[src/rtl/updown_mod_counter.sv]
// updown_mod_counter: up/down modulo counter with saturate/wrap, load, terminal-count pulse and sticky overflow; COUNTER_MATCH_EN adds match_val/match
module updown_mod_counter #(
  parameter int WIDTH = 4,
  parameter longint MODULUS = 16
) (
  input  logic             clk,
  input  logic             rst,
  input  logic             en,
  input  logic             up,
  input  logic             sat,
  input  logic             load,
  input  logic [WIDTH-1:0] load_val,
`ifdef COUNTER_MATCH_EN
  input  logic [WIDTH-1:0] match_val,
  output logic             match,
`endif
  input  logic             clr_ovf,
  output logic [WIDTH-1:0] out,
  output logic             tc,
  output logic             ovf
);
  localparam logic [WIDTH-1:0] max_v = WIDTH'(MODULUS - 1);
  logic             end_ev;
  logic [WIDTH-1:0] ld_v;
  logic [WIDTH-1:0] nxt;
  always_comb begin
    end_ev = en && !load && (up ? out == max_v : out == '0);
    ld_v   = load_val > max_v ? max_v : load_val;
    nxt    = load ? ld_v :
             !en ? out :
             end_ev ? (sat ? out : (up ? '0 : max_v)) :
             up ? out + WIDTH'(1) : out - WIDTH'(1);
  end
  always_ff @(posedge clk or posedge rst) begin
    if (rst) begin
      out <= '0;
      tc  <= 1'b0;
      ovf <= 1'b0;
    end else begin
      out <= nxt;
      tc  <= end_ev;
      ovf <= end_ev || (ovf && !clr_ovf);
    end
  end
`ifdef COUNTER_MATCH_EN
  assign match = !rst && (out == match_val);
`endif
endmodule

[config.mk]
export PLATFORM = ihp-sg13g2
export DESIGN_NAME = updown_mod_counter
export DESIGN_NICKNAME = d
export VERILOG_FILES = /design/src/rtl/updown_mod_counter.sv
export SDC_FILE = /design/constraint.sdc
export NUM_CORES = 1
export LEC_CHECK = 0
export ABC_AREA = 1
export BUFFER_PORTS_ARGS = -buffer_cell sg13g2_buf_2
export CAP_MARGIN = 20
export CORE_AREA = 20 20 83 86
export CTS_CLUSTER_DIAMETER = 200
export CTS_CLUSTER_SIZE = 7
export DETAILED_ROUTE_END_ITERATION = 7
export DIE_AREA = 0 0 103 106
export HOLD_SLACK_MARGIN = 0.12
export SYNTH_ARGS = -nofsm -noshare
export SYNTH_HDL_FRONTEND = slang
export SYNTH_SLANG_ARGS = --single-unit
[constraint.sdc]
create_clock -name clk -period 1.3 [get_ports clk]
set_clock_uncertainty 0.1 [all_clocks]
set_input_delay 0.39 -clock clk [delete_from_list [all_inputs] [get_ports clk]]
set_output_delay 0.39 -clock clk [all_outputs]
set_load 0.005 [all_outputs]
Yosys cells after proc, flatten, opt, wreduce, memory -nomap -nowiden --
Index checks and enable logic that the tools add are counted.
Storage, ports and cells: register bits 6, input port bits 11, output and inout port bits 6
Cells by class: add/sub/neg operators 2, equal/unequal tests 2, multiplexer cells 7, reduce and logical (&&, ||, !) cells 9
Operator list (number):
- 2-to-1 mux 4 bit | 6
- adder 4 x 1 -> 4 bit, second input constant | 1
- == test 4 bit, second input constant | 1
- zero test 4 bit | 1
- subtractor 4 x 1 -> 4 bit, second input constant | 1
- logical AND 1 bit | 3
- != test 3 bit, second input constant | 1
- zero test 1 bit | 2
- AND reduction 2 bit | 1
- nonzero test 2 bit | 1
- logical OR 1 bit | 1
- 2-to-1 mux 1 bit | 1

Depth between registers and ports, before layout --
Gate-level depths: netlist of the first run.
depth after elaboration 6, gate-level depth with buffers 8

Worst setup path after synthesis of the first run --
No wires, ideal clock.
path kind input to register, start point input up, end point register out[0], arrival 0.781 ns, setup slack 0.302 ns, cell stages on the path 7, cell sequence nor2_2 -> nand3_1 -> nand2_2 -> nand2_2 -> a21oi_2 -> nand2_1 -> nand2_1
Between the ends: word-level cells in the longest chain between the ends 5, elaborated cells between the ends (all ways) 10, those cells by class eq/ne (1); mux (7); reduce/logical (2)
Ends and longest elaborated chain:
- start: declaration | RTL line 9 | input logic up,
- 2-to-1 mux 4 bit / 2-to-1 mux 1 bit (equally long branches) | RTL line 31, 27
- 2-to-1 mux 4 bit / logical AND 1 bit (equally long branches) | RTL line 31, 27
- 2-to-1 mux 4 bit | RTL line 31 | end_ev ? (sat ? out : (up ? '0 : max_v)) :
- 2-to-1 mux 4 bit | RTL line 30 | !en ? out :
- 2-to-1 mux 4 bit | RTL line 29 | nxt = load ? ld_v :
- end signal: assignment | RTL line 40 | out <= nxt;
- end: declaration | RTL line 18 | output logic [WIDTH-1:0] out,
Several ways; a longest one is shown, not always the timed one. The select of a mux whose other input is x is not followed. A chain may end at the register's enable or synchronous reset.

Final worst setup path of the first run --
start point register out[0], end point output out[0]
No word-level cell between the ends.

==> results of run 1 <==
## power by group through the flow
stage          sequential [W]  combinational [W]  clock (W)
2_1_floorplan        0.000288          0.0000660          0
3_3_place_gp         0.000292           0.000104          0
3_5_place_dp         0.000293           0.000106          0
4_1_cts              0.000290           0.000106  0.0000913
5_1_grt              0.000291           0.000119  0.0000979
6_report             0.000289           0.000106  0.0000872
## stage by stage
stage          cell area (um^2)  instances  util, %
2_1_floorplan               777         61        -
3_3_place_gp                922         77     24.4
3_5_place_dp                922         77     24.4
4_1_cts                     949         80     25.1
5_1_grt                     949         80     25.1
6_report                    949         80     25.1
## area by class of cell
| cell class | count | area share (%) |
|---|---|---|
| inverter | 12 | 7.27 |
| timing repair buffer | 16 | 15.3 |
| multi-input combinational | 43 | 43.6 |
| sequential | 6 | 31.0 |
| clock buffer | 3 | 2.87 |
## how the worst max path moves through the flow
stage / end / startpoint / depth (start not counted)
floorplan: out[0]$_DFFE_PP0P_ / up / 7
global placement: out[0]$_DFFE_PP0P_ / up / 9
detailed placement: out[1]$_DFFE_PP0P_ / up / 8
CTS: out[0] / out[0]$_DFFE_PP0P_ / 1
global route: out[1]$_DFFE_PP0P_ / up / 8
finish: out[0] / out[0]$_DFFE_PP0P_ / 1
## registers in the layout, indices dropped and copies added (netlist names)
register  flops
tc            1
ovf           1
out           4
## placed cells by master (no fill, tap or decap)
cell             count
sg13g2_nand2_1      11
sg13g2_xnor2_1       2
sg13g2_nor2b_2       1
sg13g2_inv_2         2
sg13g2_inv_1        10
sg13g2_nand2b_1      2
sg13g2_dfrbpq_1      6
sg13g2_nand3_1       6
sg13g2_nand2_2       7
sg13g2_nor2_2        2
sg13g2_nor2b_1       2
sg13g2_nor2_1        4
sg13g2_buf_2        19
sg13g2_o21ai_1       1
sg13g2_a22oi_1       2
sg13g2_a21oi_2       3
## metal layers
layer | wire, um | up-vias | track usage [%]
Metal2 | 907 | 167 | 6.34
Metal5 | 0 | - | 0
Metal3 | 724 | 8 | 3.23
Metal1 | - | 230 | -
Metal4 | 18 | 0 | 0
## kinds of logic after synthesis
family          Yosys count  share of synthesized area, %
simple gates             35                          40.0
compound gates            6                          9.57
buf+inv                  12                          8.88
xor+xnor                  2                          3.74
flops                     6                          37.9
==> results.py, run 1 <==
metrics = {
    "run_status": {
        "outcome": "finished clean",
    },
    "cells_and_area": {
        "flow.area_growth_from_synthesis_pct": 22.2,
        "nets": 93,
        "drive_above_1_share_pct": 42.5,
        "insertedDiodeCount": 0,
        "fillerInstances": 276,
        "multi_input_area_um2": 414,
        "regArea_um2": 294,
    },
    "worst_setup_path": {
        "arrival_time_of_the_worst_setup_path_ns": 0.54,
        "worst_path_largest_cell_delay_ns": 0.27,
        "cp_num_buf_inv": 1,
        "critPathLaunchType": "flop",
        "worst_path_max_delay_cell": "sg13g2_dfrbpq_1",
        "timing.critical_path.to_type": "primary output",
        "crit-reg2reg-capture": "out[2]$_DFFE_PP0P_",
        "timing.critical_path.max_delay_family": "flip-flops",
        "crit_path_cell_trace": "buf_2",
        "worst-r2r-cell-count": 8,
        "register_to_register_setup_slack_ns": 0.32,
        "worst_ep_required_time_ns": 0.81,
        "worstSetupPathType": "flop to primary output",
        "path_max_fanout": 6,
        "worstReg2RegStart": "out[0]$_DFFE_PP0P_",
    },
    "pwr": {
        "cell_internal_pwr_w": 0.000368,
        "clock_power_share_pct": 18.1,
        "sequentialPowerShare_pct": 60.0,
        "worst_ir_drop_vdd_v": 0.00228,
        "comb_power_share_pct": 22.0,
        "power_density_nw_per_um2": 508,
        "design_power_total_w": 0.000482,
        "power_switching_share_pct": 23.8,
        "switching_power_w": 0.000115,
        "power_leakage_nw": 179,
    },
    "detailed_routing": {
        "detail_route.wirelength_um": 1650,
        "dr.pass1.iters": 4,
        "ant_nets": 0,
        "vias": 405,
        "detail_route.iter0.violations": 25,
        "detail_route.vias_per_cell": 5.06,
        "drc": 0,
        "routed_wire_length_per_instance_um": 20.6,
    },
    "timing": {
        "setup-tns-final_ns": 0,
        "timing_worst_slew_pin_value_ns": 0.160,
        "final_hold_viol_count": 0,
        "rsz_0062_raised_after_global_routing": "false",
        "achievable-frequency_ghz": 0.969,
        "finalMaxSlewViolations": 0,
        "slew-limit-headroom_pct": 93.6,
        "timing.final.crit_period_ns": 1.03,
        "setup_violations": 0,
        "worst_slack_ns": 0.268,
        "drv_fanout": 0,
        "timing.hold.ws_ns": 0.201,
        "final.period_utilization_pct": 79.4,
    },
    "worst_hold_path": {
        "hp-start": "ovf$_DFF_PP0_",
        "holdCritPathClass": "flop to flop",
        "worst_hold_path.num_cells": 2,
        "whs_endpoint": "ovf$_DFF_PP0_",
    },
    "grt": {
        "grt_pass1_wl_um": 2570,
        "largest_net_degree_at_the_start_of_global_routing": 8,
        "initial_antenna_violation_count": 0,
        "grt.total_usage_pct": 2.27,
        "gr-total-overflow": 0,
        "grt_pass1_vias": 396,
    },
    "placed_design": {
        "gp_congestion": 0.513,
        "detailedPlace.worstSlack_ns": 0.130,
        "dpl.hpwl_um": 1410,
        "port_buffers": 16,
    },
    "floorplan": {
        "tap-cell-count": 0,
        "die_width_um": 103,
        "initial_standard_cell_utilization_of_the_core_pct": 20.6,
        "floorplan.die_area_um2": 10900,
        "ios": 17,
        "core_area_um2": 3770,
        "floorplan.die.height_um": 106,
        "placement_rows": 16,
    },
    "clock_network": {
        "cts-hold-fix-buffers": 0,
        "cts-resized-gates": 0,
        "cts.repair_timing.setup_buffer_count": 0,
        "clk_root_buffer_cell": "sg13g2_buf_2",
        "clock_tree_from_tritoncts": "built",
        "cts.htree.levels": 1,
        "tritoncts.num_buffers": 3,
        "worstSkewPairLatency_ns": 0.14,
        "cts.clk_slew.worst_paths_ns": 0.04,
        "clock-sinks": 6,
        "clk_path_buf_depth": 2,
    },
    "logic_synthesis": {
        "synth_top_cells_by_area": "sg13g2_dfrbpq_1, sg13g2_nand2_1, sg13g2_nand2_2, sg13g2_inv_1, sg13g2_nand3_1",
        "synth.cells.most_frequent": "sg13g2_nand2_1, sg13g2_inv_1, sg13g2_nand2_2",
        "syn_area_per_cell_um2": 12.7,
        "syn-num-nets": 72,
        "yosysSeqAreaShare_pct": 37.9,
        "synth_largest_type_area_fraction_pct": 37.9,
        "cell_type_contributing_the_most_total_cell_area_after_synthesis": "sg13g2_dfrbpq_1",
        "ys_dominant_reg_cell": "sg13g2_dfrbpq_1",
        "yosysUniqueCellTypes": 15,
        "post-synth-top-count-cell": "sg13g2_nand2_1",
        "yosysWarnings": 1,
        "synthesis.area_um2": 777,
        "yosys_register_bits": 6,
        "synthesis.instances": 61,
    },
    "job": {
        "drv.max_cap_violation_count": 0,
    },
}
Power figures use the tool's default switching activity.
==> inputs of run 2 (changes only) <==
==> constraint.sdc (replaced) <==
create_clock -name clk -period 0.95 [get_ports clk]
set_clock_uncertainty 0.1 [all_clocks]
set_input_delay 0.285 -clock clk [delete_from_list [all_inputs] [get_ports clk]]
set_output_delay 0.285 -clock clk [all_outputs]
set_load 0.005 [all_outputs]
==> results.py, run 2 (synthesized netlist as in run 1, its figures left out) <==
metrics = {
    "job": {
        "drv.max_cap_violation_count": 0,
    },
    "cells_and_area": {
        "largest_register_ff_count": 4,
        "layout.cells.most_common": "sg13g2_buf_2",
        "regArea_um2": 299,
        "nets": 104,
        "flow.area_growth_from_synthesis_pct": 34.8,
        "final_cell_mix": "sg13g2_buf_2, sg13g2_nand2_1, sg13g2_buf_1",
        "final_core_util_pct": 27.7,
        "registers.top_by_ff_count": "out",
        "drive_above_1_share_pct": 42.9,
        "top_regs": "out x4, ovf x1, tc x1",
        "multi_input_area_um2": 421,
        "insertedDiodeCount": 0,
        "fillerInstances": 272,
    },
    "grt": {
        "grt_pass1_wl_um": 2670,
        "gr-total-overflow": 0,
        "grt.total_usage_pct": 2.31,
        "largest_net_degree_at_the_start_of_global_routing": 7,
        "groute.layer.metal3.usage_pct": 3.69,
        "globalRoute.busiestLayer": "Metal2",
        "initial_antenna_violation_count": 0,
        "grt_pass1_vias": 438,
        "global_route.usage.metal4_pct": 0,
        "gr_util_metal2_pct": 5.89,
    },
    "floorplan": {
        "tap-cell-count": 0,
        "placement_rows": 16,
        "floorplan.die.height_um": 106,
        "ios": 17,
        "initial_standard_cell_utilization_of_the_core_pct": 20.6,
        "die_width_um": 103,
        "core_area_um2": 3770,
        "floorplan.die_area_um2": 10900,
    },
    "worst_setup_path": {
        "worst_ep_required_time_ns": 0.56,
        "worst_setup_path_startpoint": "out[1]$_DFFE_PP0P_",
        "critical_path.endpoint": "out[1]",
        "timing.critical_path.to_type": "primary output",
        "critPathLaunchType": "flop",
        "crit-reg2reg-capture": "out[2]$_DFFE_PP0P_",
        "register_to_register_setup_slack_ns": 0.05,
        "worstReg2RegStart": "out[2]$_DFFE_PP0P_",
        "arrival_time_of_the_worst_setup_path_ns": 0.52,
        "worst-r2r-cell-count": 8,
        "path_max_fanout": 3,
        "worstSetupPathType": "flop to primary output",
    },
    "clock_network": {
        "cts.clk_slew.worst_paths_ns": 0.04,
        "clock_tree_from_tritoncts": "built",
        "worstSkewPairLatency_ns": 0.14,
        "clk_root_buffer_cell": "sg13g2_buf_2",
        "clk_path_buf_depth": 2,
        "clock-sinks": 6,
        "tritoncts.num_buffers": 3,
        "cts.htree.levels": 1,
        "cts-hold-fix-buffers": 0,
    },
    "pwr": {
        "power_density_nw_per_um2": 652,
        "power_leakage_nw": 174,
        "worst_ir_drop_vdd_v": 0.00556,
    },
    "timing": {
        "rsz_0062_raised_after_global_routing": "true",
        "setup-tns-final_ns": 0,
        "drv_fanout": 0,
        "setup_violations": 0,
        "achievable-frequency_ghz": 1.10,
        "final_hold_viol_count": 0,
        "final.period_utilization_pct": 95.6,
        "timing_worst_slew_pin_value_ns": 0.152,
        "slew-limit-headroom_pct": 93.9,
        "finalMaxSlewViolations": 0,
        "timing.final.crit_period_ns": 0.908,
    },
    "placed_design": {
        "dpl.hpwl_um": 1480,
        "port_buffers": 16,
        "gp_congestion": 0.513,
    },
    "detailed_routing": {
        "detail_route.wirelength_um": 1690,
        "detail_route.iter0.violations": 16,
        "dr.pass1.iters": 4,
        "routed_wire_length_per_instance_um": 18.5,
        "detail_route.vias_per_cell": 4.75,
        "ant_nets": 0,
        "drc": 0,
        "vias": 432,
    },
    "worst_hold_path": {
        "holdCritPathClass": "primary input to flop",
        "worst_hold_path.num_cells": 2,
    },
    "run_status": {
        "outcome": "finished clean",
    },
}
## run 2: cell type report
| type | instances | area share (%) |
|---|---|---|
| Clock buffer | 3 | 2.60 |
| Inverter | 12 | 6.59 |
| Multi-Input combinational cell | 43 | 40.2 |
| Sequential cell | 6 | 28.6 |
| Timing Repair Buffer | 27 | 22.0 |
## run 2: per-layer routing
metal   routed length (um)  vias to the layer above
Metal1                   -                      252
Metal2                 903                      180
Metal3                 784                        0
Metal4                   0                        0
Metal5                   0                        -
## run 2: per-stage QoR
| step | setup WS [ns] | cells | hold slack [ns] | instance area [um^2] | total power (W) |
|---|---|---|---|---|---|
| detailed placement | -0.104 | 87 | 0.195 | 994 | 0.000561 |
| global placement | -0.0993 | 87 | 0.187 | 994 | 0.000558 |
| global route | -0.0320 | 91 | 0.159 | 1050 | 0.000722 |
| CTS | 0.00661 | 90 | 0.169 | 1020 | 0.000679 |
| finish | 0.0421 | 91 | 0.174 | 1050 | 0.000682 |
| floorplan | 0.0572 | 61 | 0.183 | 777 | 0.000484 |
## run 2: how the worst min path moves through the flow
stage | start | to | slack (ns)
after CTS | clr_ovf | ovf$_DFF_PP0_ | 0.17
after floorplan | ovf$_DFF_PP0_ | ovf$_DFF_PP0_ | 0.18
final | clr_ovf | ovf$_DFF_PP0_ | 0.17
after global placement | ovf$_DFF_PP0_ | ovf$_DFF_PP0_ | 0.19
after global routing | clr_ovf | ovf$_DFF_PP0_ | 0.16
after detailed placement | ovf$_DFF_PP0_ | ovf$_DFF_PP0_ | 0.19
## run 2: repair_timing
action | CTS | global route
setup buffers | 0 | 1
resized for setup | 1 | 5
setup endpoints to repair | 4 | 6
## run 2: critical path: stages, from the launching register on
cell and delay [ns]:
sg13g2_dfrbpq_1 0.21, sg13g2_buf_1 0.09, sg13g2_buf_2 0.08
## run 2: power breakdown
| part | internal [W] | switching [W] |
|---|---|---|
| clock | 0.0000619 | 0.0000531 |
| combinational | 0.0000851 | 0.0000847 |
| sequential | 0.000376 | 0.0000217 |
| total | 0.000523 | 0.000159 |
==> inputs of run 3 (changes only) <==
--- a/config.mk
+++ b/config.mk
@@ -14,6 +14,7 @@
 export DETAILED_ROUTE_END_ITERATION = 7
 export DIE_AREA = 0 0 103 106
 export HOLD_SLACK_MARGIN = 0.12
+export MAX_ROUTING_LAYER = Metal4
 export SYNTH_ARGS = -nofsm -noshare
 export SYNTH_HDL_FRONTEND = slang
 export SYNTH_SLANG_ARGS = --single-unit
==> results.py, run 3 (synthesized netlist as in run 1, its figures left out) <==
metrics = {
    "clock_network": {
        "cts-hold-fix-buffers": 0,
        "clock_tree_from_tritoncts": "built",
        "cts.clk_slew.worst_paths_ns": 0.04,
        "cts.htree.levels": 1,
        "tritoncts.num_buffers": 3,
        "clk_root_buffer_cell": "sg13g2_buf_2",
        "clk_path_buf_depth": 2,
        "worstSkewPairLatency_ns": 0.14,
        "clock-sinks": 6,
    },
    "timing": {
        "timing_worst_slew_pin_value_ns": 0.152,
        "rsz_0062_raised_after_global_routing": "true",
        "slew-limit-headroom_pct": 93.9,
        "worst_slack_ns": 0.0449,
        "timing.final.crit_period_ns": 0.905,
        "final.period_utilization_pct": 95.3,
        "final_hold_viol_count": 0,
        "finalMaxSlewViolations": 0,
        "drv_fanout": 0,
        "setup-tns-final_ns": 0,
        "achievable-frequency_ghz": 1.10,
        "setup_violations": 0,
    },
    "detailed_routing": {
        "detail_route.wirelength_um": 1690,
        "ant_nets": 0,
        "dr.pass1.iters": 3,
        "detail_route.iter0.violations": 15,
        "detail_route.vias_per_cell": 4.75,
        "drc": 0,
        "vias": 432,
        "routed_wire_length_per_instance_um": 18.5,
    },
    "worst_setup_path": {
        "arrival_time_of_the_worst_setup_path_ns": 0.52,
        "path_max_fanout": 3,
        "register_to_register_setup_slack_ns": 0.04,
        "worst-r2r-cell-count": 8,
        "worst_ep_required_time_ns": 0.56,
        "critPathLaunchType": "flop",
        "timing.critical_path.to_type": "primary output",
        "worstSetupPathType": "flop to primary output",
    },
    "placed_design": {
        "dpl.hpwl_um": 1480,
        "gp_congestion": 0.639,
        "detailedPlace.worstSlack_ns": -0.104,
        "numPlacedInstances": 87,
        "placed_area_um2": 994,
        "port_buffers": 16,
    },
    "floorplan": {
        "initial_standard_cell_utilization_of_the_core_pct": 20.6,
        "floorplan.die_area_um2": 10900,
        "ios": 17,
        "floorplan.die.height_um": 106,
        "die_width_um": 103,
        "core_area_um2": 3770,
        "tap-cell-count": 0,
        "placement_rows": 16,
    },
    "cells_and_area": {
        "top_regs": "out x4, ovf x1, tc x1",
        "insertedDiodeCount": 0,
        "drive_above_1_share_pct": 42.9,
        "multi_input_area_um2": 421,
        "fillerInstances": 272,
        "largest_register_ff_count": 4,
        "nets": 104,
        "final_core_util_pct": 27.7,
        "flow.area_growth_from_synthesis_pct": 34.8,
        "layout.cells.most_common": "sg13g2_buf_2",
        "final_cell_mix": "sg13g2_buf_2, sg13g2_nand2_1, sg13g2_buf_1",
        "regArea_um2": 299,
        "fin_area_um2": 1050,
        "non_filler_instance_count_after_layout": 91,
        "registers.top_by_ff_count": "out",
    },
    "grt": {
        "grt_pass1_vias": 440,
        "largest_net_degree_at_the_start_of_global_routing": 7,
        "grt.total_usage_pct": 3.26,
        "initial_antenna_violation_count": 0,
        "gr-total-overflow": 0,
        "grt_pass1_wl_um": 2690,
    },
    "worst_hold_path": {
        "worst_hold_path.num_cells": 2,
        "holdCritPathClass": "primary input to flop",
    },
    "pwr": {
        "power_density_nw_per_um2": 652,
        "power_leakage_nw": 174,
        "worst_ir_drop_vdd_v": 0.00556,
    },
    "job": {
        "drv.max_cap_violation_count": 0,
    },
    "run_status": {
        "outcome": "finished clean",
    },
}
run 3: final timing paths:
kind,startpoint,end
worst max-delay path,out[1]$_DFFE_PP0P_,out[1]
worst min-delay path,clr_ovf,ovf$_DFF_PP0_
worst max register to register,out[2]$_DFFE_PP0P_,out[2]$_DFFE_PP0P_
worst min register to register,ovf$_DFF_PP0_,ovf$_DFF_PP0_
max in group asynchronous,rst,out[1]$_DFFE_PP0P_
min in group asynchronous,rst,out[2]$_DFFE_PP0P_
run 3: timing repair:
action                     CTS  global route
pin swaps                    0             0
gates resized for setup      1             5
cloned                       0             0
setup endpoints to repair    4             6
setup buffers                0             1
run 3: layer usage:
| metal | vias up | global-route usage, % | routed length [um] |
|---|---|---|---|
| Metal5 | - | - | 0 |
| Metal4 | 0 | 0 | 0 |
| Metal3 | 0 | 3.65 | 783 |
| Metal1 | 252 | - | - |
| Metal2 | 180 | 5.98 | 904 |
run 3: where the power goes:
group | switching (W) | internal (W)
logic | 0.0000846 | 0.0000851
clock network | 0.0000531 | 0.0000619
registers | 0.0000216 | 0.000376
total | 0.000159 | 0.000523
run 3: worst max-delay path, stage by stage, from the launching register on:
cell and delay (ns):
sg13g2_dfrbpq_1 0.21, sg13g2_buf_1 0.09, sg13g2_buf_2 0.08
run 3: final cells by class:
cell class                      count  area share [%]
Multi-Input combinational cell     43            40.2
Sequential cell                     6            28.6
Timing Repair Buffer               27            22.0
Inverter                           12            6.59
Clock buffer                        3            2.60
run 3: stage by stage:
stage | hold WS [ns] | power (W)
2_1_floorplan | 0.183 | 0.000484
3_3_place_gp | 0.187 | 0.000558
3_5_place_dp | 0.195 | 0.000561
4_1_cts | 0.169 | 0.000679
5_1_grt | 0.159 | 0.000722
6_report | 0.174 | 0.000682
